File: src/rtl/drive_resolve_delay.sv
// -----------------------------------------------------------------------------
// drive_resolve_delay
//
// Multi-channel, cycle-based model of a two-driver net followed by a
// programmable path delay. Each channel resolves driver A and driver B to a
// 4-state value (0/1/X/Z) and passes it through a transport or inertial delay
// stage. Driver contention is flagged per channel and counted globally.
//
// Ports:
//   clk           rising-edge system clock
//   rst           synchronous reset, active-high
//   a_en, a_val   driver A enable / value per channel
//   b_en, b_val   driver B enable / value per channel
//   dly_sel       requested delay in cycles (clamped to MAX_DLY)
//   dly_load      pulse: adopt dly_sel and flush the delay path to X
//   conflict_clr  pulse: clear sticky contention flags and counter
//   o_driven      1 = net driven (0/1/X), 0 = Z
//   o_known       1 = value is 0/1, 0 = X or Z
//   o_val         logic value, forced to 0 whenever o_known = 0
//   conflict      sticky per-channel contention flag (not delayed)
//   conflict_cnt  saturating count of edges with any contention
// -----------------------------------------------------------------------------
module drive_resolve_delay #(
    parameter int WIDTH    = 8,
    parameter int MAX_DLY  = 4,
    parameter int INERTIAL = 0,
    parameter int CNT_W    = 8
) (
    input  logic                           clk,
    input  logic                           rst,
    input  logic [WIDTH-1:0]               a_en,
    input  logic [WIDTH-1:0]               a_val,
    input  logic [WIDTH-1:0]               b_en,
    input  logic [WIDTH-1:0]               b_val,
    input  logic [$clog2(MAX_DLY+1)-1:0]   dly_sel,
    input  logic                           dly_load,
    input  logic                           conflict_clr,
    output logic [WIDTH-1:0]               o_driven,
    output logic [WIDTH-1:0]               o_known,
    output logic [WIDTH-1:0]               o_val,
    output logic [WIDTH-1:0]               conflict,
    output logic [CNT_W-1:0]               conflict_cnt
);

    localparam int DW = $clog2(MAX_DLY + 1);

    // Compact 4-state code carried through the delay path.
    typedef enum logic [1:0] {
        NV_0 = 2'b00,
        NV_1 = 2'b01,
        NV_X = 2'b10,
        NV_Z = 2'b11
    } net_t;

    net_t             res      [WIDTH];
    net_t             out_code [WIDTH];
    logic [WIDTH-1:0] cont;
    logic [DW-1:0]    d_act;
    logic [DW-1:0]    d_clamped;

    // -------------------------------------------------------------------------
    // Driver resolution
    // -------------------------------------------------------------------------
    always_comb begin
        for (int i = 0; i < WIDTH; i++) begin
            // NOTE: every combinational output gets a default first so no path
            // leaves it unassigned, which would otherwise infer a latch.
            res[i]  = NV_Z;
            cont[i] = 1'b0;
            unique case ({a_en[i], b_en[i]})
                2'b10:   res[i] = a_val[i] ? NV_1 : NV_0;
                2'b01:   res[i] = b_val[i] ? NV_1 : NV_0;
                2'b11: begin
                    if (a_val[i] == b_val[i]) begin
                        res[i] = a_val[i] ? NV_1 : NV_0;
                    end else begin
                        res[i]  = NV_X;
                        cont[i] = 1'b1;
                    end
                end
                default: res[i] = NV_Z;
            endcase
        end
    end

    // -------------------------------------------------------------------------
    // Active delay register
    // -------------------------------------------------------------------------
    assign d_clamped = (dly_sel > DW'(MAX_DLY)) ? DW'(MAX_DLY) : dly_sel;

    always_ff @(posedge clk) begin
        // NOTE: sequential state uses non-blocking assignments so every register
        // samples pre-edge values regardless of statement order.
        if (rst) begin
            d_act <= '0;
        end else if (dly_load) begin
            d_act <= d_clamped;
        end
    end

    // -------------------------------------------------------------------------
    // Delay stage
    // -------------------------------------------------------------------------
    generate
        if (INERTIAL == 0) begin : g_transport
            // line[0] holds the value sampled at the latest edge; line[d] is
            // what the outputs show, giving d+1 register stages of latency.
            net_t line [MAX_DLY+1][WIDTH];

            always_ff @(posedge clk) begin
                // NOTE: this pipeline is reset on purpose: the outputs must read
                // X until real samples have travelled the whole delay.
                if (rst || dly_load) begin
                    for (int j = 0; j <= MAX_DLY; j++) begin
                        for (int i = 0; i < WIDTH; i++) begin
                            line[j][i] <= NV_X;
                        end
                    end
                end else begin
                    for (int i = 0; i < WIDTH; i++) begin
                        line[0][i] <= res[i];
                    end
                    for (int j = 1; j <= MAX_DLY; j++) begin
                        for (int i = 0; i < WIDTH; i++) begin
                            line[j][i] <= line[j-1][i];
                        end
                    end
                end
            end

            always_comb begin
                for (int i = 0; i < WIDTH; i++) begin
                    out_code[i] = line[d_act][i];
                end
            end
        end else begin : g_inertial
            localparam int CW = $clog2(MAX_DLY + 2);
            localparam logic [CW-1:0] STAB_MAX = CW'(MAX_DLY + 1);

            // cand is the last sampled value, stab how many consecutive edges
            // it has been seen. The count saturates once past any legal d+1.
            net_t          cand     [WIDTH];
            net_t          hold     [WIDTH];
            logic [CW-1:0] stab     [WIDTH];
            logic [CW-1:0] stab_nxt [WIDTH];

            always_comb begin
                for (int i = 0; i < WIDTH; i++) begin
                    stab_nxt[i] = CW'(1);
                    if (res[i] == cand[i]) begin
                        stab_nxt[i] = (stab[i] == STAB_MAX) ? stab[i] : stab[i] + 1'b1;
                    end
                end
            end

            always_ff @(posedge clk) begin
                if (rst || dly_load) begin
                    for (int i = 0; i < WIDTH; i++) begin
                        cand[i] <= NV_X;
                        hold[i] <= NV_X;
                        stab[i] <= '0;
                    end
                end else begin
                    for (int i = 0; i < WIDTH; i++) begin
                        cand[i] <= res[i];
                        stab[i] <= stab_nxt[i];
                        // Seen on d+1 consecutive edges: let it through.
                        if (stab_nxt[i] > CW'(d_act)) begin
                            hold[i] <= res[i];
                        end
                    end
                end
            end

            always_comb begin
                for (int i = 0; i < WIDTH; i++) begin
                    out_code[i] = hold[i];
                end
            end
        end
    endgenerate

    // -------------------------------------------------------------------------
    // Output decode
    // -------------------------------------------------------------------------
    always_comb begin
        for (int i = 0; i < WIDTH; i++) begin
            o_driven[i] = (out_code[i] != NV_Z);
            o_known[i]  = (out_code[i] == NV_0) || (out_code[i] == NV_1);
            o_val[i]    = (out_code[i] == NV_1);
        end
    end

    // -------------------------------------------------------------------------
    // Contention reporting (undelayed)
    // -------------------------------------------------------------------------
    always_ff @(posedge clk) begin
        if (rst) begin
            conflict     <= '0;
            conflict_cnt <= '0;
        end else if (conflict_clr) begin
            // A contention on the clearing edge still registers.
            conflict     <= cont;
            conflict_cnt <= {{(CNT_W-1){1'b0}}, |cont};
        end else begin
            conflict <= conflict | cont;
            if ((|cont) && (conflict_cnt != '1)) begin
                conflict_cnt <= conflict_cnt + 1'b1;
            end
        end
    end

endmodule

File: config.mk
export PLATFORM = asap7
export DESIGN_NAME = drive_resolve_delay
export DESIGN_NICKNAME = d
export VERILOG_FILES = /design/src/rtl/drive_resolve_delay.sv
export SDC_FILE = /design/constraint.sdc
export NUM_CORES = 1
export LEC_CHECK = 0
export BUFFER_PORTS_ARGS = -buffer_cell BUFx3_ASAP7_75t_R
export CAP_MARGIN = 20
export CORE_UTILIZATION = 60
export CORNER = TC
export CTS_CLUSTER_SIZE = 14
export DETAILED_ROUTE_END_ITERATION = 6
export PLACE_DENSITY = 0.91
export SYNTH_ARGS = -nofsm -noshare
export SYNTH_HDL_FRONTEND = slang
export SYNTH_SLANG_ARGS = --single-unit
File: constraint.sdc
# times in ps, capacitances in fF
create_clock -name clk -period 576 [get_ports clk]
set_input_delay 0 -clock clk [delete_from_list [all_inputs] [get_ports clk]]
set_output_delay 0 -clock clk [all_outputs]
set_load 10 [all_outputs]
# --- Yosys cells after proc, flatten, opt, wreduce, memory -nomap -nowiden ---
# Memories as Yosys holds them, arrays and structs flattened. A register that Yosys moved wholly into a read port is not among the register bits.
# Index checks and enable logic that the tools add are counted.
totals:
  regBits: 19
  ramBits: 80
  n_memories: 1
op_classes:
  addsub: 1
  n_lt_le_gt_ge: 1
  n_eq_ne: 49
  mux: 97
  bitwise: 41
  reduce_logical: 21
mem_list:
  columns: ["memory", "depth", "width", "read_ports", "rd_clocked_by_memory_dff", "wr", "line", "rtl"]
  rows:
  - ["g_transport.line", 5, 16, 5, 1, 5, "108", "net_t line [MAX_DLY+1][WIDTH];"]
ops:
  columns: ["operator", "count"]
  rows:
  - ["2-to-1 mux 2 bit", 48]
  - ["case mux 2 bit (3 select lines)", 8]
  - ["OR 1 bit", 40]
  - ["2-to-1 mux 1 bit", 37]
  - ["== test 2 x 1 -> 1 bit, second input constant", 16]
  - ["== test 2 bit, second input constant", 16]
  - ["zero test 2 bit", 8]
  - ["!= test 2 bit, second input constant", 8]
  - ["logical OR 1 bit", 9]
  - ["2-to-1 mux 3 bit", 3]
  - ["adder 8 x 1 -> 8 bit, second input constant", 1]
  - ["== test 1 bit", 8]
  - ["2-to-1 mux 8 bit", 1]
  - ["!= test 8 bit, second input constant", 1]
  - ["OR 8 bit", 1]
  - ["OR reduction 8 bit", 1]
  - ["greater-than comparator 3 bit, second input constant", 1]
  - ["nonzero test 2 bit", 1]
  - ["OR reduction 2 bit", 1]
  - ["logical AND 1 bit", 1]

# --- Longest topological paths before layout ---
# Gate-level depths: netlist of run 1.
depth:
  depth_word: 7
  mapped_depth: 7
  mapped_depth_nobuf: 6

# --- Least setup slack after synthesis of run 1 ---
# No wires, ideal clock.
synth_path:
  path_type: "reg2out"
  startpoint: "register (tool-made name)"
  endpoint: "output o_val[2]"
  t_arrival_ps: 314.9
  setup_slack_ps: 261.1
  path_stages_with_launch: 8
  path_buffers: 2
  path_cell_list: "DFFHQNx1 -> INVx1 -> OR3x1 -> BUFx3 -> BUFx3 -> OAI22x1 -> INVx1 -> AND2x2"
synth_lines:
  columns: ["element", "line", "rtl"]
  rows:
  - ["to (decl)", "40", "output logic [WIDTH-1:0] o_val,"]

==> results of run 1 <==
==> layout make-up <==
type	count	area [sq um]
sequential	102	29.7
multi-input combinational	281	27.9
fill	374	21.5
timing repair buffer	200	15.8
inverter	54	2.36
tap	74	2.16
clock buffer	14	1.33
clock inverter	2	0.146
==> path summary, 6_finish.rpt <==
| kind | slack [ps] | endpoint | from |
|---|---|---|---|
| worst max register to register | 295 | conflict_cnt[3] | conflict_cnt[0] |
| worst min-delay path | 6 | conflict[0] | conflict_clr |
| worst min register to register | 42 | g_transport.line[2][5] | g_transport.line[1][5] |
| worst max-delay path | 92 | o_val[0] | flop |
==> registers in the layout, indices dropped and copies added, names as in the netlist, named ones only <==
register	count
conflict	8
d_act	3
conflict_cnt	8
g_transport.line	80
==> tightest hold or removal path, cell delays in order <==
cell,delay [ps]
BUFx2,14
BUFx3,15
BUFx2,31
NOR2x1,13
OA21x2,24
==> placed cells by master (no fill, tap or decap) <==
cell type,n
OR3x1,9
AND2x2,25
NOR2x1,53
AND4x1,1
OR2x2,18
AOI211x1,1
AND3x1,14
OA21x2,14
OR4x1,2
OR5x2,1
NAND2x1,45
INVx3,2
AOI21x1,1
XOR2x2,8
AO21x1,37
NOR3x1,1
AO33x2,3
BUFx10,2
INVx1,54
BUFx3,81
OAI22x1,16
AND3x2,5
BUFx2,130
AO221x1,8
DFFHQNx1,102
BUFx4f,1
AND5x1,1
OA211x2,17
NAND3x1,1
==> per-layer routing <==
| metal | routed length [um] | vias to the layer above |
|---|---|---|
| M2 | 444 | 2385 |
| M6 | 0 | 0 |
| M3 | 658 | 293 |
| M5 | 60 | 0 |
| M7 | 0 | - |
| M1 | - | 1880 |
| M4 | 116 | 83 |
==> report_power, final <==
part           switching (mW)  total [mW]  leakage [nW]  internal, mW
combinational          0.0532      0.0951          47.8        0.0418
sequential            0.00365       0.216          22.3         0.213
clock                  0.0651       0.103          1.65        0.0382
total                   0.122       0.415          71.7         0.293
==> through the flow <==
stage          area, sq um  hold slack [ps]  power, mW  setup WS (ps)
2_1_floorplan         61.9             12.0      0.287            261
3_3_place_gp          69.2             33.4      0.304            189
3_5_place_dp          69.2             34.4      0.305            176
4_1_cts               78.7            0.380      0.412           91.5
5_1_grt               79.4          -0.0157      0.424           66.1
6_report              79.4             6.44      0.415           92.3
==> logic make-up after synthesis <==
| logic type | Yosys count | share of synthesized area, % |
|---|---|---|
| XOR/XNOR | 8 | 2.07 |
| AO/OA/AOI/OAI | 97 | 17.6 |
| flip-flops | 102 | 48.1 |
| buffers and inverters | 78 | 6.83 |
| AND/OR/NAND/NOR | 176 | 25.4 |
==> synth_stat cells, types with 3 or more instances <==
library cell | number | area, sq um
AND2x2 | 25 | 2.19
DFFHQNx1 | 102 | 29.7
AND3x2 | 5 | 0.510
AO21x1 | 37 | 3.24
INVx1 | 54 | 2.36
XOR2x2 | 8 | 1.28
NOR2x1 | 53 | 4.64
BUFx3 | 3 | 0.262
OA211x2 | 17 | 1.98
OA21x2 | 14 | 1.43
NAND2x1 | 45 | 3.94
OAI22x1 | 16 | 2.33
AND3x1 | 14 | 1.22
AO33x2 | 3 | 0.437
OR3x1 | 9 | 0.787
OR2x2 | 18 | 1.57
BUFx2 | 20 | 1.46
AO221x1 | 8 | 1.17
==> repair_timing <==
item | in CTS | in global routing
setup buffers | 0 | 0
endpoints found under the hold margin | 70 | 7
hold buffers | 110 | 9
==> flow_summary.yaml, run 1 <==
outcome:
  outcome: "complete, no violations"
drt:
  wirelength_um: 1280
  firstDrtPassIters: 4
  viasPerCell: 6.38
  drc: 0
  via_count: 4641
  wl_per_cell_um: 1.76
  antenna_left: 0
  first_iter_violations: 160
timing:
  timing.final.crit_share_pct: 84.0
  hold_viol: 0
  worst_slew_pin_slew_ps: 249
  max_freq_mhz: 2070
  setup_violations: 0
  slew_headroom_pct: 22.0
  finalSetupTns_ps: 0
  skew_ps: 5.87
  rsz0062_at_grt: "no"
  layout_min_cycle_time_ps: 484
  finalMaxSlewViolations: 0
synthesis:
  ys_seq_area_share_pct: 48.1
  syn_inst: 461
  synth_area_sq_um: 61.9
  avgSynthCellArea_sq_um: 0.134
  ys_warn_count: 4
  synth_ff_type: "DFFHQNx1"
  async_flop_share_pct: 0
  synth_fp_nets: 500
  ys_types: 27
  synth_seq_cells: 102
global_routing:
  grt_max_degree: 49
  m3_usage_pct: 22.5
  busiest_layer: "M3"
  use_m4_pct: 3.52
  grt_overflow: 0
  grt_pass1_vias: 4502
  grt_pass1_wl_um: 1990
  gr-usage-all-layers_pct: 10.3
  m2_usage_pct: 19.9
setup_path:
  slowest_delay_ps: 113
  arrival_ps: 484
  crit_type: "reg -> out"
  crit_path_start_kind: "flop"
  crit_path_cell_trace: "INVx1 > OR3x1 > OAI22x1 > INVx1 > AND2x2 > BUFx3"
  end_kind: "primary output"
  crit_buf_inv: 3
  worstRegToRegCells: 5
  crit_family: "simple AND/OR/NAND/NOR gates"
  slowest_stage: "OR3x1"
  cp_max_fo: 17
  crit_path_frequent_cell: "INVx1"
  crit_cells: 6
  crit_required_ps: 576
finish:
  layout.nets: 687
  antenna_cells: 0
  syn_to_final_growth_pct: 28.3
  fin_util_pct: 78.7
  drive_above_1_share_pct: 47.0
  stdcell_count: 727
power:
  total_leakage_power_nw: 71.7
  power.density_nw_per_um2: 5220
  vdd_ir_drop_max_uv: 2470
min_path:
  holdCritPathClass: "in -> reg"
  whs_path_depth: 5
die:
  rows: 37
  dieArea_sq_um: 148
  io_pins: 79
  core_sq_um: 101
  die_h_um: 12.2
  die_width_um: 12.2
  initial_core_util_pct: 61.3
placed_design:
  port_buffers: 78
  gp_congestion: 0.543
  dp_cells: 592
  post-dp-hpwl_um: 744
cts:
  cts_buffers: 9
  clock_path_buffers: 2
  clock-sinks: 102
  cts_tree: "done"
  cts_root_buf: "BUFx2"
  h-tree-depth: 3
  clk_latency_ps: 69
  clk_pin_slew_ps: 46
  cts_resized: 0
run:
  drv_cap: 0
Note: power is estimated with default switching activity, not from simulation.
==> run 2, diff against run 1 <==
--- a/config.mk
+++ b/config.mk
@@ -7,11 +7,11 @@
 export LEC_CHECK = 0
 export BUFFER_PORTS_ARGS = -buffer_cell BUFx3_ASAP7_75t_R
 export CAP_MARGIN = 20
-export CORE_UTILIZATION = 60
+export CORE_UTILIZATION = 51
 export CORNER = TC
 export CTS_CLUSTER_SIZE = 14
 export DETAILED_ROUTE_END_ITERATION = 6
-export PLACE_DENSITY = 0.91
+export PLACE_DENSITY = 0.83
 export SYNTH_ARGS = -nofsm -noshare
 export SYNTH_HDL_FRONTEND = slang
 export SYNTH_SLANG_ARGS = --single-unit
==> constraint.sdc (replaced) <==
# times in ps, capacitances in fF
create_clock -name clk -period 390 [get_ports clk]
set_input_delay 0 -clock clk [delete_from_list [all_inputs] [get_ports clk]]
set_output_delay 0 -clock clk [all_outputs]
set_load 10 [all_outputs]
==> run 2 against run 1 <==
Routed wire length down 9.5%. Flip-flop and latch count unchanged. Final cell count down 2.9%. Count of clock-buffer cells in the layout down 1. Largest cell class unchanged. Combinational power up 42%. Sequential share of layout area up 0.67 points.
==> flow_summary.yaml, run 2 (synthesis results as in run 1) <==
outcome:
  outcome: "complete, no violations"
timing:
  setup_violations: 0
  max_freq_mhz: 2700
  hold_viol: 0
  finalMaxSlewViolations: 0
  slew_headroom_pct: 47.9
  holdWs_ps: 2.21
  rsz0062_at_grt: "no"
  layout_min_cycle_time_ps: 371
  finalSetupTns_ps: 0
  worst_slack_ps: 19.4
  timing.final.crit_share_pct: 95.0
  worst_slew_pin_slew_ps: 167
  skew_ps: 4.66
setup_path:
  crit_path_frequent_cell: "INVx1"
  crit_path_cell_trace: "INVx1 > OR3x2 > OAI22x1 > INVx1 > AND2x2 > BUFx3"
  worstReg2RegEnd: "conflict_cnt[3]"
  cp_max_fo: 17
  crit_family: "simple AND/OR/NAND/NOR gates"
  crit_path_start_kind: "flop"
  arrival_ps: 371
  slowest_stage: "OR3x2"
  end_kind: "primary output"
  crit_cells: 6
  worstRegToRegCells: 5
  crit_buf_inv: 3
  slowest_delay_ps: 87
  crit_type: "reg -> out"
  crit_required_ps: 390
  worstReg2RegStart: "conflict_cnt[0]"
  reg2reg_slack_ps: 120
drt:
  route.m3.wl_um: 582
  drc: 0
  wl_per_cell_um: 1.64
  firstDrtPassIters: 4
  antenna_left: 0
  first_iter_violations: 73
  viasPerCell: 6.23
  via_count: 4399
  wirelength_um: 1160
  wl_m4_um: 107
  wl_m2_um: 432
  highest_layer: "M5"
power:
  vdd_ir_drop_max_uv: 5020
  total_leakage_power_nw: 69.9
  power.density_nw_per_um2: 8110
  combPwrFrac_pct: 21.3
  internal_power_mw: 0.450
  p_sw_mw: 0.182
  swShare_pct: 28.8
  clkPwrFrac_pct: 28.1
  seq_power_share_pct: 50.6
global_routing:
  grt_pass1_wl_um: 1870
  gr-usage-all-layers_pct: 8.50
  grt_max_degree: 33
  grt_pass1_vias: 4269
  grt_overflow: 0
die:
  rows: 40
  die_h_um: 13.0
  io_pins: 79
  dieArea_sq_um: 169
  initial_core_util_pct: 52.3
  die_width_um: 13.0
  core_sq_um: 118
cts:
  clock-sinks: 102
  h-tree-depth: 3
  cts_buffers: 9
  cts_tree: "done"
  clk_latency_ps: 66
  clock_path_buffers: 2
  postCtsSetupBuffers: 0
  cts_root_buf: "BUFx4"
  clk_pin_slew_ps: 29
finish:
  largest_register_ffs: 80
  antenna_cells: 0
  multi_input_area_sq_um: 27.9
  drive_above_1_share_pct: 44.9
  mostFrequentLayoutCell: "DFFHQNx1"
  finalInstanceArea_sq_um: 78.0
  seqCellArea_sq_um: 29.7
  fin_util_pct: 65.9
  reg.largest.list: "g_transport.line: 80 flops, conflict: 8 flops, conflict_cnt: 8 flops"
  layout.nets: 660
  final_cell_mix: "DFFHQNx1, BUFx2, BUFx3"
  largest_register: "g_transport.line"
  fillers: 525
  syn_to_final_growth_pct: 26.1
placed_design:
  place_area_sq_um: 69.6
  gp_congestion: 0.532
  post-dp-hpwl_um: 740
  port_buffers: 78
  dp_slack_ps: 54.0
run:
  drv_cap: 0
min_path:
  worstHoldStart: "a_en[1]"
  holdCritPathClass: "in -> reg"
  min_to: "g_transport.line[0][13]"
  whs_path_depth: 5
## run 2: how the worst max path moves through the flow
stage | start | endpoint | slack, ps
after floorplan | flop | o_val[2] | 75
after global placement | flop | o_val[2] | 65
after detailed placement | flop | o_val[2] | 54
after CTS | flop | o_val[2] | 21
after global routing | flop | o_val[1] | 5
final | flop | o_val[2] | 19
## run 2: area by class of cell
cell class | count | area share [%]
clock inverters | 3 | 0.355
well taps | 80 | 2.99
clock buffers | 13 | 2.00
repair buffers | 173 | 17.7
inverters | 54 | 3.03
flip-flops and latches | 102 | 38.1
multi-input cells | 281 | 35.8
## run 2: per-stage QoR
step                total power [mW]  std cells
floorplan                      0.424        461
global placement               0.450        600
detailed placement             0.451        600
CTS                            0.632        702
global route                   0.648        706
finish                         0.633        706
## run 2: power by group through the flow
stage	Combinational (mW)	Clock, mW	Sequential, mW
after detailed placement	0.118	0	0.333
after floorplan	0.0912	0	0.333
after CTS	0.133	0.179	0.320
final	0.135	0.178	0.320
after global placement	0.117	0	0.333
after global routing	0.140	0.188	0.320
## run 2: layer usage
| layer | global-route usage [%] | vias up |
|---|---|---|
| M1 | - | 1826 |
| M2 | 17.9 | 2342 |
| M3 | 17.3 | 196 |
| M4 | 3.92 | 35 |
| M5 | 2.45 | 0 |
| M6 | 0 | 0 |
| M7 | 0 | - |
## run 2: repair_timing
item                                   in CTS  in global routing
hold buffers                               86                  4
gates resized for setup                     1                  0
endpoints found under the hold margin      38                  5
setup endpoints to repair                  19                  0
## run 2: worst min-delay path, delay by kind of cell
family | cells | cell delay (ps)
buf+inv | 3 | 48
simple gates | 2 | 37
==> run 3, diff against run 2 <==
--- a/config.mk
+++ b/config.mk
@@ -5,13 +5,14 @@
 export SDC_FILE = /design/constraint.sdc
 export NUM_CORES = 1
 export LEC_CHECK = 0
+export ABC_AREA = 1
 export BUFFER_PORTS_ARGS = -buffer_cell BUFx3_ASAP7_75t_R
 export CAP_MARGIN = 20
-export CORE_UTILIZATION = 51
+export CORE_UTILIZATION = 52
 export CORNER = TC
 export CTS_CLUSTER_SIZE = 14
 export DETAILED_ROUTE_END_ITERATION = 6
-export PLACE_DENSITY = 0.83
+export PLACE_DENSITY = 0.84
 export SYNTH_ARGS = -nofsm -noshare
 export SYNTH_HDL_FRONTEND = slang
 export SYNTH_SLANG_ARGS = --single-unit
==> constraint.sdc (replaced) <==
# times in ps, capacitances in fF
create_clock -name clk -period 390 [get_ports clk]
set_input_delay 78 -clock clk [delete_from_list [all_inputs] [get_ports clk]]
set_output_delay 78 -clock clk [all_outputs]
set_load 10 [all_outputs]
==> run 3 against run 2 <==
Clock skew fell by 0.99 ps. Critical path depth increased by 3. Fmax decreased by 4.7%. Area after synthesis grew 8.6%. Sequential share of layout area fell by 0.99 points. Final area up 2.8%. Utilization shrank 1.7 points. Global-route usage is 0.27 points lower. Register-to-register slack improved by 13 ps. Via count up 0.41%. Clock power increased by 18%. Flip-flop and latch count is the same.
==> flow_summary.yaml, run 3 <==
setup_path:
  arrival_ps: 311
  crit_path_cell_trace: "BUFx6f > BUFx12f > BUFx6f > OAI21x1 > AO21x1 > INVx1 > OA22x2 > AND2x2 > BUFx6f"
  slowest_delay_ps: 69
  worstReg2RegStart: "conflict_cnt[1]"
  crit_required_ps: 312
  crit_path_frequent_cell: "BUFx6f"
  cp_max_fo: 6
  slowest_stage: "DFFHQNx2"
  crit_path_start_kind: "flop"
  crit_type: "reg -> out"
  end_kind: "primary output"
synthesis:
  synthTopCellsByCount: "INVx1, DFFHQNx1, NAND2x1, AO21x1, AND2x2"
  synth_ff_type: "DFFHQNx1"
  yosys-top-cells-area: "DFFHQNx1, NAND2x1, AO21x1, INVx1, AND2x2"
  async_flop_share_pct: 0
  avgSynthCellArea_sq_um: 0.124
  yosys.area.top_type_share_pct: 44.3
  synth_area_sq_um: 67.2
  ys_warn_count: 4
  synth_seq_cells: 102
  ys_seq_area_share_pct: 44.3
  synth_fp_nets: 580
  synth_most_common_cell: "INVx1"
  synth_area_leader_cell: "DFFHQNx1"
  ys_types: 30
  syn_inst: 541
finish:
  syn_to_final_growth_pct: 19.3
  largest_register_ffs: 80
  largest_register: "g_transport.line"
  stdcell_count: 709
  finalInstanceArea_sq_um: 80.2
  layout.nets: 661
  final_cell_mix: "INVx1, DFFHQNx1, NAND2x1"
  drive_above_1_share_pct: 36.2
  mostFrequentLayoutCell: "INVx1"
  reg.largest.list: "g_transport.line: 80 flops, conflict: 8 flops, conflict_cnt: 8 flops"
  antenna_cells: 0
power:
  p_sw_mw: 0.185
  power.density_nw_per_um2: 8310
  total_power_mw: 0.666
  total_leakage_power_nw: 78.8
  vdd_ir_drop_max_uv: 5370
  clkPwrFrac_pct: 31.5
  seq_power_share_pct: 47.9
  internal_power_mw: 0.481
  combPwrFrac_pct: 20.6
  swShare_pct: 27.8
placed_design:
  gp_congestion: 0.544
  port_buffers: 78
  place_area_sq_um: 74.8
  post-dp-hpwl_um: 869
  dp_cells: 679
  dp_slack_ps: 62.6
global_routing:
  grt_max_degree: 83
  use_m4_pct: 3.18
  grt_overflow: 0
  busiest_layer: "M2"
  gr-usage-all-layers_pct: 8.23
  grt_pass1_vias: 4327
  m2_usage_pct: 18.0
  grt_pass1_wl_um: 1930
  m3_usage_pct: 16.9
timing:
  worst_slew_pin_slew_ps: 162
  hold_viol: 0
  worst_slack_ps: 1.04
  layout_min_cycle_time_ps: 389
  skew_ps: 3.68
  slew_headroom_pct: 49.4
  rsz0062_at_grt: "yes"
  max_freq_mhz: 2570
  setup_violations: 0
  timing.final.crit_share_pct: 99.7
  finalMaxSlewViolations: 0
drt:
  wl_per_cell_um: 1.67
  drc: 0
  antenna_left: 0
  wl_m2_um: 448
  via_count: 4417
  wl_m4_um: 110
  wirelength_um: 1190
  first_iter_violations: 48
  viasPerCell: 6.23
  route.m3.wl_um: 593
  firstDrtPassIters: 2
die:
  initial_core_util_pct: 53.8
  io_pins: 79
  die_h_um: 13.4
  core_sq_um: 125
  dieArea_sq_um: 179
  rows: 41
  die_width_um: 13.4
cts:
  cts_root_buf: "BUFx4"
  clk_pin_slew_ps: 27
  h-tree-depth: 3
  clock_path_buffers: 2
  cts_tree: "done"
  clock-sinks: 102
  cts_buffers: 9
  clk_latency_ps: 65
run:
  drv_cap: 0
min_path:
  holdCritPathClass: "in -> reg"
  worstHoldStart: "rst"
outcome:
  outcome: "complete, no violations"
## run 3: cell types whose count changed after synthesis, moves of 22 or more
cell / delta
INVx1: +53
NOR2x1: -43
AO21x1: +22
AND2x2: +27
NAND2x1: +26
## run 3: through the flow
step / TNS (ps) / hold slack [ps] / util (%)
2_1_floorplan: 0 / 49.5 / -
3_3_place_gp: 0 / 49.9 / 59.8
3_5_place_dp: 0 / 50.2 / 59.8
4_1_cts: 0 / 22.9 / 63.3
5_1_grt: -96.9 / 20.7 / 64.2
6_report: 0 / 23.3 / 64.2
## run 3: cell type report
type                       instances  area [sq um]
clock buffer                      16          2.29
fill                             586          44.8
inverter                         117          5.42
multi-input combinational        294          29.8
sequential                       102          29.8
tap                               82          2.39
timing repair buffer              96          10.3
timing repair inverter             2         0.117
## run 3: logic make-up (layout without fill, tap and decap cells)
logic type | count (synthesis) | after routing | synth area share [%]
xor+xnor | 10 | 10 | 2.47
simple gates | 152 | 152 | 21.2
compound gates | 132 | 132 | 20.7
flops | 102 | 102 | 44.3
buf+inv | 145 | 231 | 11.3
## run 3: worst max-delay path: cells and delay by family (launching register included)
family | cells | cell delay, ps
flip-flops | 1 | 69
buffers and inverters | 5 | 93
AO/OA/AOI/OAI | 3 | 57
AND/OR/NAND/NOR | 1 | 24
## run 3: power by group through the flow
| stage | Sequential (mW) | Combinational [mW] | Clock (mW) |
|---|---|---|---|
| global route | 0.319 | 0.143 | 0.220 |
| detailed placement | 0.332 | 0.129 | 0 |
| CTS | 0.319 | 0.134 | 0.210 |
| finish | 0.319 | 0.137 | 0.210 |
| global placement | 0.332 | 0.127 | 0 |
| floorplan | 0.332 | 0.103 | 0 |
## run 3: final timing paths
| check | end | slack [ps] | cells past startpoint |
|---|---|---|---|
| worst max-delay path | o_val[3] | 1 | 9 |
| worst min-delay path | conflict_cnt[0] | 23 | 2 |
| worst max register to register | conflict_cnt[3] | 132 | 7 |
| worst min register to register | g_transport.line[3][1] | 47 | 1 |
## run 3: routing by layer
layer / share of wire [%] / up-vias
M7: 0 / -
M6: 0 / 0
M5: 2.8 / 0
M4: 9.3 / 31
M3: 50 / 240
M2: 38 / 2319
M1: - / 1827
## run 3: timing repair
action                     CTS  global route
pin swaps                    0            12
cloned                       5             2
hold buffers                 0             0
resized for setup           23            33
setup endpoints to repair   16            16
setup buffers                7             0
